This run uses the IHP SG13G2 PDK with a modified .lib file. The gates' delay, capacitance and power values were changed, so the results differ from those of the original IHP SG13G2. The other PDK files (.lef, .gds, wire RC) are unchanged.

===== src/rtl/pwm_compare_if.sv =====
// rtl/pwm_compare_if.sv - counter/duty/PWM signal bundle between the counter stage and pwm_compare
interface pwm_compare_if #(
  parameter int WIDTH = 8
);
  logic [WIDTH-1:0] count;
  logic             ovf;
  logic [WIDTH-1:0] duty_in;
  logic             duty_wr;
  logic             duty_pend;
  logic             pwm;
  logic             pwm_n;

  modport master (
    output count, ovf, duty_in, duty_wr,
    input  duty_pend, pwm, pwm_n
  );

  modport slave (
    input  count, ovf, duty_in, duty_wr,
    output duty_pend, pwm, pwm_n
  );
endinterface


===== src/rtl/pwm_compare.sv =====
// rtl/pwm_compare.sv - double-buffered duty PWM compare; optional dead-band pair under PWM_DEADTIME_EN
module pwm_compare #(
  parameter int WIDTH    = 8,
  parameter int DEADTIME = 4
) (
  input logic         clk,
  input logic         rst,
  pwm_compare_if.slave bus
);

  if (DEADTIME < 1 || DEADTIME > 15) begin : g_bad_deadtime
    $error("pwm_compare: DEADTIME must be in 1..15");
  end

  logic [WIDTH-1:0] duty_sh_q, duty_sh_d;
  logic [WIDTH-1:0] duty_act_q, duty_act_d;
  logic             pend_q, pend_d;
  logic             r_q, r_d;

  // Apply the pending shadow before capturing a simultaneous write, so the
  // new write stays pending for the following period.
  always_comb begin
    duty_sh_d  = duty_sh_q;
    duty_act_d = duty_act_q;
    pend_d     = pend_q;
    if (bus.ovf && pend_q) begin
      duty_act_d = duty_sh_q;
      pend_d     = 1'b0;
    end
    if (bus.duty_wr) begin
      duty_sh_d = bus.duty_in;
      pend_d    = 1'b1;
    end
    r_d = (bus.count < duty_act_q);
  end

  always_ff @(posedge clk or posedge rst) begin
    if (rst) begin
      duty_sh_q  <= '0;
      duty_act_q <= '0;
      pend_q     <= 1'b0;
      r_q        <= 1'b0;
    end else begin
      duty_sh_q  <= duty_sh_d;
      duty_act_q <= duty_act_d;
      pend_q     <= pend_d;
      r_q        <= r_d;
    end
  end

  assign bus.duty_pend = pend_q;

`ifdef PWM_DEADTIME_EN
  localparam logic [3:0] DeadCycles = 4'(DEADTIME);

  // stab_q = cycles r has already held its level before the current one.
  logic [3:0] stab_q, stab_d;

  always_comb begin
    stab_d = stab_q;
    if (r_d != r_q) begin
      stab_d = 4'd0;
    end else if (stab_q != 4'hF) begin
      stab_d = stab_q + 4'd1;
    end
  end

  always_ff @(posedge clk or posedge rst) begin
    if (rst) begin
      stab_q <= 4'd0;
    end else begin
      stab_q <= stab_d;
    end
  end

  assign bus.pwm   =  r_q && (stab_q >= DeadCycles);
  assign bus.pwm_n = !r_q && (stab_q >= DeadCycles);
`else
  assign bus.pwm   =  r_q;
  assign bus.pwm_n = ~r_q;
`endif

endmodule

===== src/flat_wrapper.sv =====
// flat-port wrapper written by rule: the top's interface ports become plain ports
module pwm_compare_flat 
#(
  parameter int WIDTH    = 8,
  parameter int DEADTIME = 4
)
  (clk, rst, bus_count, bus_ovf, bus_duty_in, bus_duty_wr, bus_duty_pend, bus_pwm, bus_pwm_n);
  pwm_compare_if #(.WIDTH(WIDTH)) bus_i ();
  input logic clk;
  input logic rst;
  input wire logic [$bits(bus_i.count)-1:0] bus_count;
  input wire logic [$bits(bus_i.ovf)-1:0] bus_ovf;
  input wire logic [$bits(bus_i.duty_in)-1:0] bus_duty_in;
  input wire logic [$bits(bus_i.duty_wr)-1:0] bus_duty_wr;
  output wire logic [$bits(bus_i.duty_pend)-1:0] bus_duty_pend;
  output wire logic [$bits(bus_i.pwm)-1:0] bus_pwm;
  output wire logic [$bits(bus_i.pwm_n)-1:0] bus_pwm_n;
  assign bus_i.count = bus_count;
  assign bus_i.ovf = bus_ovf;
  assign bus_i.duty_in = bus_duty_in;
  assign bus_i.duty_wr = bus_duty_wr;
  assign bus_duty_pend = bus_i.duty_pend;
  assign bus_pwm = bus_i.pwm;
  assign bus_pwm_n = bus_i.pwm_n;
  pwm_compare #(.WIDTH(WIDTH), .DEADTIME(DEADTIME)) u_core (.clk(clk), .rst(rst), .bus(bus_i));
endmodule

===== config.mk =====
export PLATFORM = ihp-sg13g2
export DESIGN_NAME = pwm_compare_flat
export DESIGN_NICKNAME = d
export VERILOG_FILES = /design/src/rtl/pwm_compare_if.sv /design/src/rtl/pwm_compare.sv /design/src/flat_wrapper.sv
export SDC_FILE = /design/constraint.sdc
export NUM_CORES = 1
export LEC_CHECK = 0
export BUFFER_PORTS_ARGS = -buffer_cell sg13g2_buf_2
export CORE_MARGIN = 20
export CORE_UTILIZATION = 36
export CTS_BUF_LIST = sg13g2_buf_8
export DETAILED_ROUTE_END_ITERATION = 8
export LIB_FILES = /design/modified/sg13g2_stdcell_typ_1p20V_25C.lib
export SLEW_MARGIN = 40
export SYNTH_ARGS = -nofsm -noshare
export SYNTH_HDL_FRONTEND = slang
export SYNTH_SLANG_ARGS = --single-unit

===== constraint.sdc =====
create_clock -name clk -period 0.9 [get_ports clk]
set_clock_uncertainty 0.15 [all_clocks]
set_input_delay 0.225 -clock clk [delete_from_list [all_inputs] [get_ports clk]]
set_output_delay 0.225 -clock clk [all_outputs]
set_load 0.01 [all_outputs]

===== ihp-sg13g2_excerpts/config.mk =====
# Some lines of ihp-sg13g2/config.mk
# A value set with ?= is a default, which the design's own settings replace.
export DONT_USE_CELLS += \
sg13g2_lgcp_1 \
sg13g2_sighold \
sg13g2_slgcp_1 \
sg13g2_dfrbp_2
export CORE_MARGIN ?= 17.5
export PLACE_DENSITY ?= 0.65
export MIN_ROUTING_LAYER    ?= Metal2
export MAX_ROUTING_LAYER    ?= Metal5

===== ihp-sg13g2_excerpts/tech.lef =====
# Some lines of ihp-sg13g2/lef/sg13g2_tech.lef
LAYER Metal1
  TYPE ROUTING ;
  DIRECTION HORIZONTAL ;
  PITCH 0.42 ;
  WIDTH 0.16 ;
END Metal1
LAYER Metal2
  TYPE ROUTING ;
  DIRECTION VERTICAL ;
  PITCH 0.48 ;
  WIDTH 0.20 ;
END Metal2
LAYER Metal3
  TYPE ROUTING ;
  DIRECTION HORIZONTAL ;
  PITCH 0.42 ;
  WIDTH 0.20 ;
END Metal3
LAYER Metal4
  TYPE ROUTING ;
  DIRECTION VERTICAL ;
  PITCH 0.48 ;
  WIDTH 0.20 ;
END Metal4
LAYER Metal5
  TYPE ROUTING ;
  DIRECTION HORIZONTAL ;
  PITCH 0.42 ;
  WIDTH 0.20 ;
END Metal5
# Some lines of ihp-sg13g2/lef/sg13g2_stdcell.lef
SITE CoreSite
  CLASS CORE ;
  SIZE 0.48 BY 3.78 ;
END CoreSite

===== ihp-sg13g2_excerpts/setRC.tcl =====
# Some lines of ihp-sg13g2/setRC.tcl
# kohm/um and pF/um, for estimates until the routed wires are extracted.
set_layer_rc -layer Metal2 -resistance 2.53519E-03 -capacitance 1.69121E-04
set_layer_rc -layer Metal3 -resistance 1.54329E-03 -capacitance 1.82832E-04
set_layer_rc -layer Metal4 -resistance 6.31424E-04 -capacitance 1.66454E-04
set_layer_rc -layer Metal5 -resistance 6.84051E-04 -capacitance 8.57431E-05
set_wire_rc -signal -resistance 2.07259E-03 -capacitance 1.73072E-04
set_wire_rc -clock -resistance 2.48603E-03 -capacitance 1.44812E-04

===== ihp-sg13g2_excerpts/modified/cells.lib =====
/* Modified .lib (not the original IHP SG13G2 values) */
/* An excerpt, not the whole library; the values are the modified ones that the flow read. It holds,
   for a selection of cell families, the type with the most instances after synthesis (run 1). Some
   cells of the worst setup path after layout (run 1) are included. Some of that path's arcs have
   their delay table, with only the index points near the path's slews and loads. Where several
   tables fit an arc's edges, the slowest sets its delay; tables that set no delay on this path are
   left out. Further tables are examples, with their first few index points only. Everything else is
   left out. */
/* /design/modified/sg13g2_stdcell_typ_1p20V_25C.lib (modified) */
library (sg13g2_stdcell_typ_1p20V_25C) {
  delay_model : table_lookup;
  capacitive_load_unit (1,pf);
  leakage_power_unit : "1pW";
  time_unit : "1ns";
  voltage_unit : "1V";
  nom_voltage : 1.2;
  power_lut_template (POWER_7x7ds1) {
    variable_1 : input_transition_time;
    variable_2 : total_output_net_capacitance;
  }
  lu_table_template (TIMING_DELAY_7x7ds1) {
    variable_1 : input_net_transition;
    variable_2 : total_output_net_capacitance;
  }
  power_lut_template (passive_POWER_7x1ds1) {
    variable_1 : input_transition_time;
  }
  cell (sg13g2_a21oi_1) {
    area : 9.072;
    pin (Y) {
      direction : "output";
      function : "!((A1*A2)+B1)";
      timing () {
        related_pin : "B1";
        timing_sense : negative_unate;
        timing_type : combinational;
        when : "(A1 * !A2)";
        cell_fall (TIMING_DELAY_7x7ds1) {
          index_1 ("0.0186, 0.0966");
          index_2 ("0.001, 0.0234, 0.039");
          values ( \
            "0.016028, 0.0535342, 0.0785376", \
            "0.0317149, 0.0867766, 0.113963" \
          );
        }
      }
    }
    pin (A1) {
      direction : "input";
      capacitance : 0.00334545;
      rise_capacitance : 0.00331437;
      fall_capacitance : 0.00337653;
    }
    pin (A2) {
      direction : "input";
      capacitance : 0.00338493;
      rise_capacitance : 0.00343636;
      fall_capacitance : 0.00333351;
    }
    pin (B1) {
      direction : "input";
      capacitance : 0.0031949;
      rise_capacitance : 0.00327317;
      fall_capacitance : 0.00311665;
    }
  }
  cell (sg13g2_a221oi_1) {
    area : 14.5152;
    cell_leakage_power : 132.599;
    pin (Y) {
      direction : "output";
      function : "!((A1*A2)+(B1*B2)+C1)";
      timing () {
        related_pin : "B2";
        timing_sense : negative_unate;
        timing_type : combinational;
        when : "(A1 * !A2 * B1 * !C1)";
        cell_rise (TIMING_DELAY_7x7ds1) {
          index_1 ("0.0186, 0.0966");
          index_2 ("0.001, 0.0234, 0.039");
          values ( \
            "0.0772819, 0.220968, 0.31979", \
            "0.0981122, 0.243065, 0.342127" \
          );
        }
        cell_fall (TIMING_DELAY_7x7ds1) {
          index_1 ("0.0186, 0.0966");
          index_2 ("0.001, 0.0234, 0.039");
          values ( \
            "0.0359184, 0.104081, 0.150445", \
            "0.0576049, 0.131126, 0.177852" \
          );
        }
      }
    }
    pin (A1) {
      direction : "input";
      capacitance : 0.00329287;
      rise_capacitance : 0.00326479;
      fall_capacitance : 0.00332095;
    }
    pin (A2) {
      direction : "input";
      capacitance : 0.00333274;
      rise_capacitance : 0.00338634;
      fall_capacitance : 0.00327915;
    }
    pin (B1) {
      direction : "input";
      capacitance : 0.00324623;
      rise_capacitance : 0.00323699;
      fall_capacitance : 0.00325546;
    }
    pin (B2) {
      direction : "input";
      capacitance : 0.00335285;
      rise_capacitance : 0.00342463;
      fall_capacitance : 0.00328109;
    }
    pin (C1) {
      direction : "input";
      capacitance : 0.00317005;
      rise_capacitance : 0.00325604;
      fall_capacitance : 0.00308406;
    }
  }
  cell (sg13g2_buf_1) {
    area : 7.2576;
    cell_leakage_power : 56.2617;
    pin (X) {
      direction : "output";
      function : "A";
      timing () {
        related_pin : "A";
        timing_sense : positive_unate;
        timing_type : combinational;
        cell_rise (TIMING_DELAY_7x7ds1) {
          index_1 ("0.0186, 0.0966");
          index_2 ("0.001, 0.0234");
          values ( \
            "0.0332996, 0.0772611", \
            "0.0555928, 0.0999828" \
          );
        }
      }
    }
    pin (A) {
      direction : "input";
      capacitance : 0.00201442;
      rise_capacitance : 0.00204053;
      fall_capacitance : 0.0019883;
    }
  }
  cell (sg13g2_dfrbpq_1) {
    area : 48.9888;
    cell_leakage_power : 515.621;
    pin (Q) {
      direction : "output";
      function : "IQ";
      timing () {
        related_pin : "CLK";
        timing_sense : non_unate;
        timing_type : rising_edge;
        cell_fall (TIMING_DELAY_7x7ds1) {
          index_1 ("0.0186, 0.0966, 0.174");
          index_2 ("0.001, 0.0234");
          values ( \
            "0.135771, 0.184024", \
            "0.168867, 0.217231", \
            "0.191116, 0.239454" \
          );
        }
      }
    }
    pin (CLK) {
      direction : "input";
      capacitance : 0.00249271;
      rise_capacitance : 0.00267242;
      fall_capacitance : 0.00228306;
      internal_power () {
        rise_power (passive_POWER_7x1ds1) {
          index_1 ("0.0186, 0.0966");
          values ( \
            "0.017233, 0.0166304" \
          );
        }
      }
    }
    pin (D) {
      direction : "input";
      capacitance : 0.00127766;
      rise_capacitance : 0.00126858;
      fall_capacitance : 0.00128675;
    }
    pin (RESET_B) {
      direction : "input";
      capacitance : 0.00457799;
      rise_capacitance : 0.00458693;
      fall_capacitance : 0.00457054;
    }
    ff (IQ,IQN) {
      clear : "RESET_B'";
      clocked_on : "CLK";
      next_state : "D";
    }
  }
  cell (sg13g2_inv_1) {
    area : 5.4432;
    cell_leakage_power : 34.0217;
    pin (Y) {
      direction : "output";
      function : "!(A)";
      timing () {
        related_pin : "A";
        timing_sense : negative_unate;
        timing_type : combinational;
        cell_rise (TIMING_DELAY_7x7ds1) {
          index_1 ("0.0186, 0.0966");
          index_2 ("0.001, 0.0234, 0.039");
          values ( \
            "0.0205647, 0.0848969, 0.128137", \
            "0.0398334, 0.127379, 0.172342" \
          );
        }
      }
    }
    pin (A) {
      direction : "input";
      capacitance : 0.00326889;
      rise_capacitance : 0.00332789;
      fall_capacitance : 0.00320991;
    }
  }
  cell (sg13g2_mux2_1) {
    area : 18.144;
    cell_leakage_power : 152.73;
    pin (X) {
      direction : "output";
      function : "(!S*A0)+(S*A1)";
      timing () {
        related_pin : "A0";
        timing_sense : positive_unate;
        timing_type : combinational;
        cell_rise (TIMING_DELAY_7x7ds1) {
          index_1 ("0.0186, 0.0966");
          index_2 ("0.001, 0.0234, 0.039");
          values ( \
            "0.0474351, 0.0898365, 0.116489", \
            "0.068758, 0.111359, 0.138069" \
          );
        }
      }
      internal_power () {
        related_pin : "S";
        rise_power (POWER_7x7ds1) {
          index_1 ("0.0186, 0.0966, 0.174");
          index_2 ("0.001, 0.0234, 0.039");
          values ( \
            "0.0148859, 0.0155101, 0.0155552", \
            "0.0147361, 0.0153286, 0.0154244", \
            "0.0146849, 0.0151614, 0.0152624" \
          );
        }
      }
    }
    pin (A0) {
      direction : "input";
      capacitance : 0.00319763;
      rise_capacitance : 0.00324646;
      fall_capacitance : 0.00314879;
    }
    pin (A1) {
      direction : "input";
      capacitance : 0.0033173;
      rise_capacitance : 0.00336594;
      fall_capacitance : 0.00326867;
    }
    pin (S) {
      direction : "input";
      capacitance : 0.00580786;
      rise_capacitance : 0.00586108;
      fall_capacitance : 0.00575463;
    }
  }
  cell (sg13g2_nand2b_1) {
    area : 9.072;
    cell_leakage_power : 75.8846;
    pin (Y) {
      direction : "output";
      function : "!(!A_N*B)";
      timing () {
        related_pin : "A_N";
        timing_sense : positive_unate;
        timing_type : combinational;
        cell_fall (TIMING_DELAY_7x7ds1) {
          index_1 ("0.0186, 0.0966");
          index_2 ("0.001, 0.0234");
          values ( \
            "0.0557588, 0.141231", \
            "0.0844237, 0.170423" \
          );
        }
      }
      internal_power () {
        related_pin : "B";
        rise_power (POWER_7x7ds1) {
          index_1 ("0.0186, 0.0966, 0.174");
          index_2 ("0.001, 0.0234, 0.039");
          values ( \
            "0.00256672, 0.00275908, 0.00272617", \
            "0.00238497, 0.00259337, 0.00262372", \
            "0.00254878, 0.00251757, 0.00256355" \
          );
        }
      }
    }
    pin (A_N) {
      direction : "input";
      capacitance : 0.00181617;
      rise_capacitance : 0.0018404;
      fall_capacitance : 0.00179193;
    }
    pin (B) {
      direction : "input";
      capacitance : 0.00245055;
      rise_capacitance : 0.00254641;
      fall_capacitance : 0.0023547;
    }
  }
  cell (sg13g2_nor2b_1) {
    area : 9.072;
    cell_leakage_power : 122.443;
    pin (Y) {
      direction : "output";
      function : "!(A+!B_N)";
      timing () {
        related_pin : "A";
        timing_sense : negative_unate;
        timing_type : combinational;
        cell_rise (TIMING_DELAY_7x7ds1) {
          index_1 ("0.0186, 0.0966");
          index_2 ("0.001, 0.0234");
          values ( \
            "0.0264915, 0.126066", \
            "0.0436906, 0.15252" \
          );
        }
      }
    }
    pin (A) {
      direction : "input";
      capacitance : 0.00251419;
      rise_capacitance : 0.00257775;
      fall_capacitance : 0.00245064;
    }
    pin (B_N) {
      direction : "input";
      capacitance : 0.0019487;
      rise_capacitance : 0.00197467;
      fall_capacitance : 0.00192274;
    }
  }
  cell (sg13g2_o21ai_1) {
    area : 9.072;
    cell_leakage_power : 60.7872;
    pin (Y) {
      direction : "output";
      function : "!((A1+A2)*B1)";
      timing () {
        related_pin : "A2";
        timing_sense : negative_unate;
        timing_type : combinational;
        cell_rise (TIMING_DELAY_7x7ds1) {
          index_1 ("0.0186, 0.0966");
          index_2 ("0.001, 0.0234");
          values ( \
            "0.0415235, 0.153618", \
            "0.0624072, 0.178914" \
          );
        }
      }
    }
    pin (A1) {
      direction : "input";
      capacitance : 0.00289953;
      rise_capacitance : 0.00297919;
      fall_capacitance : 0.00281987;
    }
    pin (A2) {
      direction : "input";
      capacitance : 0.00287292;
      rise_capacitance : 0.00303368;
      fall_capacitance : 0.00271215;
    }
    pin (B1) {
      direction : "input";
      capacitance : 0.00276028;
      rise_capacitance : 0.00283767;
      fall_capacitance : 0.00268289;
    }
  }
  cell (sg13g2_xor2_1) {
    area : 14.5152;
    cell_leakage_power : 151.55;
    pin (X) {
      direction : "output";
      function : "(A^B)";
      timing () {
        related_pin : "A";
        timing_sense : non_unate;
        timing_type : combinational;
        cell_rise (TIMING_DELAY_7x7ds1) {
          index_1 ("0.0186, 0.0966, 0.174");
          index_2 ("0.001, 0.0234");
          values ( \
            "0.0522663, 0.169694", \
            "0.0777322, 0.199153", \
            "0.0933165, 0.223951" \
          );
        }
      }
    }
    pin (A) {
      direction : "input";
      capacitance : 0.00626234;
      rise_capacitance : 0.00633688;
      fall_capacitance : 0.0061878;
    }
    pin (B) {
      direction : "input";
      capacitance : 0.00559781;
      rise_capacitance : 0.00568628;
      fall_capacitance : 0.00550935;
    }
  }
}

The following results are with the modified .lib, not the original.
# Yosys cells after proc, flatten, opt, wreduce, memory -nomap -nowiden
# Index checks and enable logic that the tools add are counted.
# classes
order_cmp,1
mux,2
n_bitwise,1
reduce_logical,2
# ops
op,n
$lt A8 B8 Y1,1
$mux W1,2
$reduce_bool A2 Y1,1
$logic_and A1 B1 Y1,1
$not A1 Y1,1
# totals
reg_bits,18
input_bits,20
out_inout_bits,3
elab_cells,10

# Longest topological paths before layout
# Gate-level depths: netlist (run 1).
# logic_depth
word_depth,3
ltp_mapped,5
mapped_depth_nobuf,5

# Worst setup path after synthesis (run 1)
# Ideal clock, no wire load.
# synth_path
path_type,input -> register
startpoint,input bus_count[6]
endpoint,"register u_core.r_q, in the netlist u_core.bus.pwm"
setup_time_ps,105
arrival_time_ps,505
required_time_ps,645
path_slack_ps,141
path_stages,5
path_buffers,0
path_cell_list,nor2b_1 > nand2b_1 > a221oi_1 > a221oi_1 > a21oi_1
# synth_between
elab_chain_len,1
# synth_rtl
item,line,source
start: declaration,flat_wrapper.sv:11,input wire logic [$bits(bus_i.count)-1:0] bus_count;
$lt A8 B8 Y1,pwm_compare.sv:34,r_d = (bus.count < duty_act_q);
via u_core.r_d,pwm_compare.sv:18,"logic r_q, r_d;"
end signal: assignment,pwm_compare.sv:47,r_q <= r_d;
end: declaration,pwm_compare.sv:18,
# The timed path passes the listed nets, and every way through them passes these cells.
# A chain may end at the register's enable or synchronous reset.

# Final worst setup path (run 1)
# layout_path
startpoint,register u_core.duty_act_q[2]
endpoint,"register u_core.r_q, in the netlist u_core.bus.pwm"
# layout_between
elab_chain_len,1
# layout_rtl
item,line,source
start: declaration,pwm_compare.sv:16,"logic [WIDTH-1:0] duty_act_q, duty_act_d;"
start signal: assignment,pwm_compare.sv:45,duty_act_q <= duty_act_d;
$lt A8 B8 Y1,pwm_compare.sv:34,
via u_core.r_d,pwm_compare.sv:18,
# The timed path passes the listed nets, and every way through them passes these cells.

# Cells and area after synthesis (run 1), for the excerpt's cell types
# synth_cells_by_type
cell,n,area_um2
dfrbpq_1,18,881.8
mux2_1,16,290.3
nand2b_1,7,63.5
inv_1,6,32.7
nor2b_1,3,27.2
o21ai_1,3,27.2
a221oi_1,2,29.0
a21oi_1,2,18.1
buf_1,2,14.5
xor2_1,1,14.5
types not in the excerpt (6),6,56.2
total,66,1455.1

# Cell delays on the worst setup path of the routed design (run 1)
# With extracted wires. A load is pins plus wire; the timer also models wire resistance, so a delay can differ from the table's value at that load.
# layout_launch
path_type,register -> register
launch_clk_at_ns,0.0855
# layout_path_arcs
cell,pins,edges,input_wire_delay_ns,input_transition_ns,output_load_pF,cell_delay_ns
dfrbpq_1,CLK->Q,rise->fall,0.0000,0.0155,0.0175,0.1698
nand2b_1,A_N->Y,fall->fall,0.0002,0.0542,0.0043,0.0815
o21ai_1,A2->Y,fall->rise,0.0000,0.0355,0.0067,0.0750
a221oi_1,B2->Y,rise->fall,0.0001,0.0715,0.0038,0.0595
a221oi_1,B2->Y,fall->rise,0.0000,0.0502,0.0036,0.1025
a21oi_1,B1->Y,rise->fall,0.0000,0.0824,0.0027,0.0327
# layout_path_end
arrival_time_ns,0.6069
required_time_ns,0.7335
path_slack_ns,0.1266

The following results are with the modified .lib, not the original.
==> impl_results.md, run 1 <==
- HP Class: reg -> reg
- Switch Pwr: between 0.3 and 0.4 mW
- Top-area cell type share of the netlist area: between 60% and 70%
- Largest area contributor in the netlist: dfrbpq_1
- Initial Util: 38.0%
- FF-to-FF path depth: 5
- Full die area: between 10000 and 15000 um2
- Fin Setup TNS: 0 ps
- Avg Inst Size Synth: around 22 um2
- Setup ws final: about 130 ps
- FF-to-FF End: u_core.bus.pwm$_DFF_PP0_
- Vias in the first global route: 599
- Int Power: roughly 2.6 mW
- Ratio of cells with drive above 1 in the final layout: a little under a third
- WL Metal2: approximately 1100 um
- Largest net degree at the start of global routing: 9
- Row count: 16
- Synth warnings: 1
- DRC: 0
- Most frequent cells in the layout: buf_2, dfrbpq_1, mux2_1
- Crit Path Class: reg -> reg
- Final core occ: a little under half
- Hold Path Origin: u_core.duty_sh_q[3]$_DFFE_PP0P_
- Fmax: around 1300 MHz
- Syn_nets: 86
- Routed WL per cell: around 22 um
- Mapped Cells: 66
- Crit share post-route: a little under nine tenths
- Core area: 3830 um2
- Drt first pass iters: 2
- Worst slew pin tran: 102 ps
- Setup WS pre-CTS: ~64 ps
- GP Congestion: between 0.5 and 0.6
- Post-Syn Area: 1460 um2
- Pwr Total: between 2 and 3 mW
- Clock root cell: buf_8
- Commonest non-fill, non-tap cell in the layout: buf_2
- CTS Sinks: 18
- Top_reg_cell synth: dfrbpq_1
- Max-fanout violation count: 0
- Routed wl Metal4: 0 um
- Worst vdd ir: between 10000 and 15000 uV
- Hold_buf cts: 0
- Area Growth Syn to Fin: 24.3%
- Switching share of power: a little over a tenth
- Diode count: 0
- Critical Path RT: 730 ps
- TritonCTS clock tree: done
- Final Max Slew Viols: 0
- Finished Cell Area: 1810 um2
- Critical Path Sink Type: flip-flop
- Crit path time final: between 700 and 800 ps
- Nets: roughly 120
- Combinational share of power: about a tenth
- Antenna-violating nets left: 0
- Clock latency on the worst-skew pair: roughly 90 ps
- Post-CTS Setup Inserts: 0
- Cell area power density: between 1500 and 2000 nW/um2
- Clock power frac: around 25%
- RSZ-0062 raised after global routing: false
- Clock transition at path regs: approximately 20 ps
- Clock buffer depth: 2
- Max cap viols: 0
- Port buffer count: 22
- Cts repair resizes: 0
- Worst reg2reg setup slack: between 100 and 150 ps
- Total global routing overflow: 0
- DIE WIDTH: 104 um
- Die extent in y: just over 100 um
- Hold path depth: 1
- Post-DP HPWL: 1810 um
- Fin Hold WS: approximately 92 ps
- Top post-synthesis cells by area: dfrbpq_1, mux2_1, nand2b_1
- Drt total wl: 2160 um
- DR WL Metal3: between 1000 and 1500 um
- Static leakage: roughly 110 nW
- Number of cells after detailed placement: between 90 and 100
- Drt first-iter violations: 9
- Ports: 23
- CTS H-tree depth: 2
- Max-slew headroom: between 90% and 100%
- CP arrival: a little over 600 ps
- Via count: approximately 500
- Worst R2R Start: u_core.duty_act_q[2]$_DFFE_PP0P_
- Peak fanout along the critical path: 3
- Antenna violations before repair: 0
- Worst Hold End: u_core.duty_act_q[3]$_DFFE_PP0P_
- Hold Vio Cnt, Final: 0
- Seq pwr share: 65.5%
- First-pass GRT wire length: 3480 um
- Startpoint type of the worst setup path: flip-flop
- Outcome: complete, no violations
- DP Area: 1680 um2
- Tapcells inserted: 0
- DR vias/cell: slightly above 5
- Layout Cells excl Fill: 98
- Synth cell types: 16
- FF+latch count, synth: 18
- Seq/Total Area, Yosys: between 60% and 70%
- Setup violators final: 0
- CTS buffer count: 5
- GRT Total Usage: ~3.1%
==> power by group through the flow <==
stage	Combinational (mW)	Sequential [mW]	Clock [mW]
floorplan	0.205	1.94	0
global placement	0.287	1.95	0
detailed placement	0.291	1.95	0
CTS	0.292	1.95	0.750
global route	0.313	1.96	0.780
finish	0.288	1.94	0.735
==> critical path, cell delays in order, from the launching register on <==
cell      delay [ps]
dfrbpq_1         170
nand2b_1          80
o21ai_1           70
a221oi_1          60
a221oi_1         100
a21oi_1           30
==> cell usage after synthesis, types with 2 or more instances <==
| cell | instances |
|---|---|
| a221oi_1 | 2 |
| dfrbpq_1 | 18 |
| a21oi_1 | 2 |
| buf_1 | 2 |
| o21ai_1 | 3 |
| inv_1 | 6 |
| mux2_1 | 16 |
| nor2b_1 | 3 |
| nand2b_1 | 7 |
==> flip-flops by register name (all words and copies together) (netlist names) <==
register	count
u_core.bus.duty_pend	1
u_core.duty_act_q	8
u_core.bus.pwm	1
u_core.duty_sh_q	8
==> layout make-up <==
class                           count  area (um2)
Fill cell                         211        2020
Sequential cell                    18         882
Multi-Input combinational cell     39         519
Timing Repair Buffer               27         240
Clock buffer                        5         118
Inverter                            7        39.9
Clock inverter                      2        10.9
==> cell families after synthesis <==
logic type / count (synthesis) / share of synthesized area (%)
multiplexers: 16 / 20.0
flip-flops: 18 / 60.6
AND/OR/NAND/NOR: 14 / 8.73
AO/OA/AOI/OAI: 8 / 5.99
XOR/XNOR: 1 / 0.998
buffers and inverters: 9 / 3.74
==> metal layers <==
layer,GRT usage [%],share of wire (%)
Metal2,7.38,53
Metal3,5.37,47
Metal4,0,0
Metal5,0,0
==> worst max path at each step <==
stage                                     start  cells after the start                               end
2_1_floorplan                               rst                      1  u_core.bus.duty_pend$_DFFE_PP0P_
3_3_place_gp                       bus_count[2]                      6          u_core.bus.pwm$_DFF_PP0_
3_5_place_dp                       bus_count[2]                      6          u_core.bus.pwm$_DFF_PP0_
4_1_cts        u_core.duty_act_q[2]$_DFFE_PP0P_                      5          u_core.bus.pwm$_DFF_PP0_
5_1_grt        u_core.duty_act_q[3]$_DFFE_PP0P_                      5          u_core.bus.pwm$_DFF_PP0_
6_report       u_core.duty_act_q[2]$_DFFE_PP0P_                      5          u_core.bus.pwm$_DFF_PP0_
No activity file was read; power rests on OpenSTA's default activity.
==> inputs of run 2 (changes only) <==
- PLACE_DENSITY: default -> 0.57
- clock period: 0.9 -> 1 ns (I/O delays scaled with it)
The following results are with the modified .lib, not the original.
==> impl_results.md, run 2 (synthesis gave the netlist of run 1 again) <==
- Setup violators final: 0 (unchanged)
- Cell mode on critical path: a221oi_1
- First-pass GRT wire length: 3570 um (+2.5%)
- Max-slew headroom: 94.5% (-1.4 points)
- Setup WS pre-CTS: 133 ps (+69.0 ps)
- Cts repair resizes: 0 (unchanged)
- Pwr Total: 2.67 mW (-9.9%)
- Crit path time final: 772 ps (-0.957 ps)
- FF-to-FF End: u_core.bus.pwm$_DFF_PP0_
- Row count: 16 (unchanged)
- CP delay by family, top: compound AO/OA/AOI/OAI gates
- HP Class: reg -> reg
- Total global routing overflow: 0 (unchanged)
- DIE WIDTH: 104 um (unchanged)
- Initial Util: 38.0% (unchanged)
- Crit Path Class: reg -> reg
- CTS buffer count: 5 (unchanged)
- DRC: 0 (unchanged)
- Routed WL per cell: 22.6 um (+2.6%)
- Port buffer count: 22 (unchanged)
- Tapcells inserted: 0 (unchanged)
- Cell area power density: 1480 nW/um2 (-9.9%)
- Worst R2R Start: u_core.duty_act_q[3]$_DFFE_PP0P_
- Area Growth Syn to Fin: 24.2%
- DP Area: 1680 um2 (-0.11%)
- Clock transition at path regs: 20 ps (about the same)
- Core area: 3830 um2 (unchanged)
- Clock buffer depth: 2 (unchanged)
- Max-fanout violation count: 0 (unchanged)
- Commonest non-fill, non-tap cell in the layout: buf_2
- Hold Vio Cnt, Final: 0 (unchanged)
- Crit share post-route: 77.2% (-8.7 points)
- CTS H-tree depth: 2 (unchanged)
- Combinational share of power: 9.7% (about the same)
- Startpoint type of the worst setup path: flip-flop
- Outcome: complete, no violations
- CTS Sinks: 18 (unchanged)
- Antenna violations before repair: 0 (unchanged)
- RSZ-0062 raised after global routing: false
- CP arrival: 600 ps (about the same)
- Switch Pwr: 0.287 mW (-9.3%)
- Clock power frac: 24.8% (about the same)
- TritonCTS clock tree: done
- Critical Path Slowest Stage Cell: dfrbpq_1
- CP bufs+invs: 0 (unchanged)
- CP startpoint: u_core.duty_act_q[3]$_DFFE_PP0P_
- Critical Path Sink Type: flip-flop
- Worst vdd ir: 17900 uV (+64%)
- Final core occ: 47.2% (-0.047 points)
- Most frequent cells in the layout: buf_2, dfrbpq_1, mux2_1
- End point of the critical path: u_core.bus.pwm$_DFF_PP0_
- Critical Path RT: 830 ps (+100 ps)
- Max cap viols: 0 (unchanged)
- Crit-path cells: nor2b_2 -> o21ai_1 -> a221oi_1 -> a221oi_1 -> a21oi_1
- Finished Cell Area: 1810 um2 (-0.10%)
- Fin Setup TNS: 0 ps (unchanged)
- Clock latency on the worst-skew pair: 90 ps (about the same)
- Layout Cells excl Fill: 98 (unchanged)
- Final Max Slew Viols: 0 (unchanged)
- Worst reg2reg setup slack: 230 ps (+100 ps)
- Fin Hold WS: 93.0 ps (+1.30 ps)
- Diode count: 0 (unchanged)
- Antenna-violating nets left: 0 (unchanged)
- GRT Total Usage: 3.25% (+0.13 points)
- DR vias/cell: 5.33 (+3.6%)
- Ports: 23 (unchanged)
- Largest net degree at the start of global routing: 9 (unchanged)
- Drt first-iter violations: 11 (+2)
- Vias in the first global route: 589 (-1.7%)
- Setup ws final: 228 ps (+101 ps)
- Nets: 118 (unchanged)
- CP max stage delay: 160 ps (about the same)
- Fmax: 1290 MHz (+0.12%)
- Via count: 522 (+3.6%)
- Worst slew pin tran: 138 ps (+35.6 ps)
- Drt first pass iters: 3 (+1)
- Drt total wl: 2210 um (+2.6%)
- Number of cells after detailed placement: 91 (unchanged)
- Int Power: 2.38 mW (-10%)
- Seq pwr share: 65.5% (about the same)
- Peak fanout along the critical path: 3 (unchanged)
- Critical path depth: 5 (unchanged)
- Static leakage: 110 nW (-1.2%)
- GP Congestion: 0.510 (+1.6%)
- FF-to-FF path depth: 5 (unchanged)
- Post-DP HPWL: 1800 um (-0.47%)
- Post-CTS Setup Inserts: 0 (unchanged)
- Clock root cell: buf_8
- Largest regs: u_core.duty_act_q: 8 flops, u_core.duty_sh_q: 8 flops
- Switching share of power: 10.7% (+0.075 points)
- Hold_buf cts: 0 (unchanged)
- Die extent in y: 104 um (unchanged)
- Full die area: 10700 um2 (unchanged)
- Ratio of cells with drive above 1 in the final layout: 30.6% (-1.0 points)
==> run 2: cell types whose count changed in the layout (fill, tap and decap cells not counted) <==
cell / change
buf_1: +1
buf_2: -1
==> run 2: layout make-up <==
type                       instances  area (um2)
clock buffer                       5         118
multi-input combinational         39         519
fill                             228        2020
inverter                           7        39.9
clock inverter                     2        10.9
sequential                        18         882
timing repair buffer              27         238
==> run 2: per-layer routing <==
layer	track usage [%]	vias up	wire (um)
Metal5	0	-	0
Metal4	0	0	0
Metal3	5.17	0	1050
Metal2	8.25	221	1170
Metal1	-	301	-
==> run 2: worst min-delay path by stage <==
stage / from / end / slack (ps) / cells after the start
global route: u_core.duty_sh_q[4]$_DFFE_PP0P_ / u_core.duty_act_q[4]$_DFFE_PP0P_ / 100 / 1
global placement: u_core.duty_act_q[0]$_DFFE_PP0P_ / u_core.duty_act_q[0]$_DFFE_PP0P_ / 90 / 1
floorplan: u_core.duty_act_q[0]$_DFFE_PP0P_ / u_core.duty_act_q[0]$_DFFE_PP0P_ / 80 / 1
CTS: u_core.duty_act_q[0]$_DFFE_PP0P_ / u_core.duty_act_q[0]$_DFFE_PP0P_ / 90 / 1
finish: u_core.duty_sh_q[4]$_DFFE_PP0P_ / u_core.duty_act_q[4]$_DFFE_PP0P_ / 90 / 1
detailed placement: u_core.duty_act_q[0]$_DFFE_PP0P_ / u_core.duty_act_q[0]$_DFFE_PP0P_ / 90 / 1
==> run 2: power groups by stage <==
stage | registers (mW) | clock network, mW | logic, mW
after floorplan | 1.75 | 0 | 0.184
after global placement | 1.76 | 0 | 0.259
after detailed placement | 1.76 | 0 | 0.263
after CTS | 1.75 | 0.676 | 0.264
after global routing | 1.76 | 0.704 | 0.280
final | 1.75 | 0.662 | 0.259
==> inputs of run 3 (changes only) <==
- clock period: 1 -> 0.8 ns (I/O delays scaled with it)
The following results are with the modified .lib, not the original.
==> impl_results.md, run 3 (synthesis gave the netlist of run 1 again) <==
- Fin Setup TNS: 0 ps (unchanged)
- Worst slew pin tran: 90.2 ps (-47.6 ps)
- Clock buffer depth: 2 (unchanged)
- Critical Path RT: 630 ps (-200 ps)
- Largest net degree at the start of global routing: 9 (unchanged)
- First-pass GRT wire length: 3740 um (+4.6%)
- Clock power frac: 24.8% (about the same)
- Clock transition at path regs: 20 ps (about the same)
- Layout Cells excl Fill: 99 (+1.0%)
- Drt total wl: 2330 um (+5.0%)
- Commonest non-fill, non-tap cell in the layout: buf_2
- Int Power: 3.00 mW (+26%)
- Clock latency on the worst-skew pair: 90 ps (about the same)
- Finished Cell Area: 1840 um2 (+1.9%)
- Ports: 23 (unchanged)
- DP Area: 1700 um2 (+1.4%)
- DR WL Metal3: 1050 um (+0.77%)
- Port buffer count: 22 (unchanged)
- Routed WL per cell: 23.5 um (+4.0%)
- Hold Vio Cnt, Final: 0 (unchanged)
- Tapcells inserted: 0 (unchanged)
- Diode count: 0 (unchanged)
- Worst reg2reg setup slack: 40 ps (-190 ps)
- Max-fanout violation count: 0 (unchanged)
- Most frequent cells in the layout: buf_2, mux2_1, dfrbpq_1
- Drt first-iter violations: 4 (-7)
- CTS H-tree depth: 2 (unchanged)
- Cell area power density: 1830 nW/um2 (+24%)
- Nets: 119 (+0.85%)
- Critical Path Slowest Stage Cell: dfrbpq_2
- RSZ-0062 raised after global routing: false
- Filler cell count in the final layout: 224 (-1.8%)
- Routed wl Metal4: 5 um (+5 um)
- DRC: 0 (unchanged)
- Max-slew headroom: 96.4% (+1.9 points)
- Largest regs: u_core.duty_act_q: 8 flops, u_core.duty_sh_q: 8 flops
- Drt first pass iters: 3 (unchanged)
- CTS buffer count: 5 (unchanged)
- Ratio of cells with drive above 1 in the final layout: 34.3% (+3.7 points)
- Final Max Slew Viols: 0 (unchanged)
- Via count: 534 (+2.3%)
- Full die area: 10700 um2 (unchanged)
- Cell mode on critical path: a221oi_1
- Total global routing overflow: 0 (unchanged)
- Highest metal used: Metal4
- WL Metal2: 1270 um (+8.3%)
- Worst vdd ir: 12200 uV (-32%)
- Outcome: complete, no violations
- Area Growth Syn to Fin: 26.6%
- Die extent in y: 104 um (unchanged)
- TritonCTS clock tree: done
- Initial Util: 38.0% (unchanged)
- DR vias/cell: 5.39 (+1.3%)
- Row count: 16 (unchanged)
- Seq pwr share: 65.1% (-0.4 points)
- Setup violators final: 0 (unchanged)
- CP max stage delay: 160 ps (about the same)
- Max cap viols: 0 (unchanged)
- HP Class: in -> reg
- Crit-path cells: nor2b_2 -> o21ai_1 -> a221oi_1 -> a221oi_1 -> a21oi_1
- Critical Path Sink Type: flip-flop
- Crit path time final: 763 ps (-9.48 ps)
- Crit share post-route: 95.4% (+18 points)
- Clock root cell: buf_8
- GRT Total Usage: 3.44% (+0.19 points)
- DIE WIDTH: 104 um (unchanged)
- Vias in the first global route: 600 (+1.9%)
- Switch Pwr: 0.372 mW (+29%)
- Startpoint type of the worst setup path: flip-flop
- Fmax: 1310 MHz (+1.2%)
- Peak fanout along the critical path: 3 (unchanged)
- Core area: 3830 um2 (unchanged)
- Antenna violations before repair: 0 (unchanged)
- Combinational share of power: 10.1% (+0.4 points)
- Static leakage: 108 nW (-1.8%)
- CTS Sinks: 18 (unchanged)
- Switching share of power: 11.0% (+0.29 points)
- Antenna-violating nets left: 0 (unchanged)
- Hold_buf cts: 0 (unchanged)
- CP arrival: 590 ps (about the same)
- Pwr Total: 3.37 mW (+26%)
- Post-DP HPWL: 1900 um (+5.3%)
- Number of cells after detailed placement: 92 (+1.1%)
- Crit Path Class: reg -> reg
- Post-CTS Setup Inserts: 0 (unchanged)
- GP Congestion: 0.509 (about the same)
-- run 3: cell types whose count changed in the layout (fill, tap and decap cells not counted) --
cell / delta
buf_8: +1
dfrbpq_2: +2
dfrbpq_1: -2
nor3_2: +1
nor3_1: -1
-- run 3: power by group through the flow --
stage / sequential, mW / clock (mW) / combinational (mW)
floorplan: 2.18 / 0 / 0.230
global placement: 2.19 / 0 / 0.335
detailed placement: 2.20 / 0 / 0.339
CTS: 2.19 / 0.855 / 0.340
global route: 2.21 / 0.889 / 0.369
finish: 2.19 / 0.836 / 0.341
-- run 3: cell type report --
cell class | instances | area [um2] | area share [%]
inverter | 7 | 39.9 | 2.17
clock buffer | 5 | 118 | 6.40
multi-input combinational | 39 | 526 | 28.6
clock inverter | 2 | 10.9 | 0.591
timing repair buffer | 28 | 261 | 14.2
sequential | 18 | 885 | 48.1
-- run 3: path summary, 6_finish.rpt --
path	end	cells after the start	from
setup / recovery	u_core.bus.pwm$_DFF_PP0_	5	u_core.duty_act_q[3]$_DFFE_PP0P_
hold / removal	u_core.bus.pwm$_DFF_PP0_	2	bus_count[7]
setup reg to reg	u_core.bus.pwm$_DFF_PP0_	5	u_core.duty_act_q[3]$_DFFE_PP0P_
hold reg to reg	u_core.duty_act_q[0]$_DFFE_PP0P_	1	u_core.duty_act_q[0]$_DFFE_PP0P_
max in group asynchronous	u_core.duty_act_q[7]$_DFFE_PP0P_	3	rst
min in group asynchronous	u_core.duty_act_q[0]$_DFFE_PP0P_	3	rst
-- run 3: routing by layer --
layer	vias up	global-route usage [%]
Metal2	228	8.89
Metal4	0	0
Metal1	304	-
Metal3	2	5.34
Metal5	-	0
-- run 3: repair_timing --
action,4_1_cts,5_1_grt
setup endpoints to repair,0,1
endpoints found under the hold margin,0,0
gates resized for setup,0,3
-- run 3: per-stage QoR --
stage | hold slack [ps] | setup WS, ps | utilization [%]
detailed placement | 90.5 | -26.6 | 44.4
floorplan | 80.4 | 18.2 | -
finish | 70.5 | 37.1 | 48.1
global placement | 89.5 | -15.4 | 44.4
CTS | 65.7 | 19.0 | 47.8
global route | 69.9 | 0.735 | 48.1
-- run 3: worst max-delay path, delay by kind of cell (launching register included) --
kind | cells | cell delay (ps)
AO/OA/AOI/OAI | 4 | 260
flip-flops | 1 | 160
AND/OR/NAND/NOR | 1 | 80
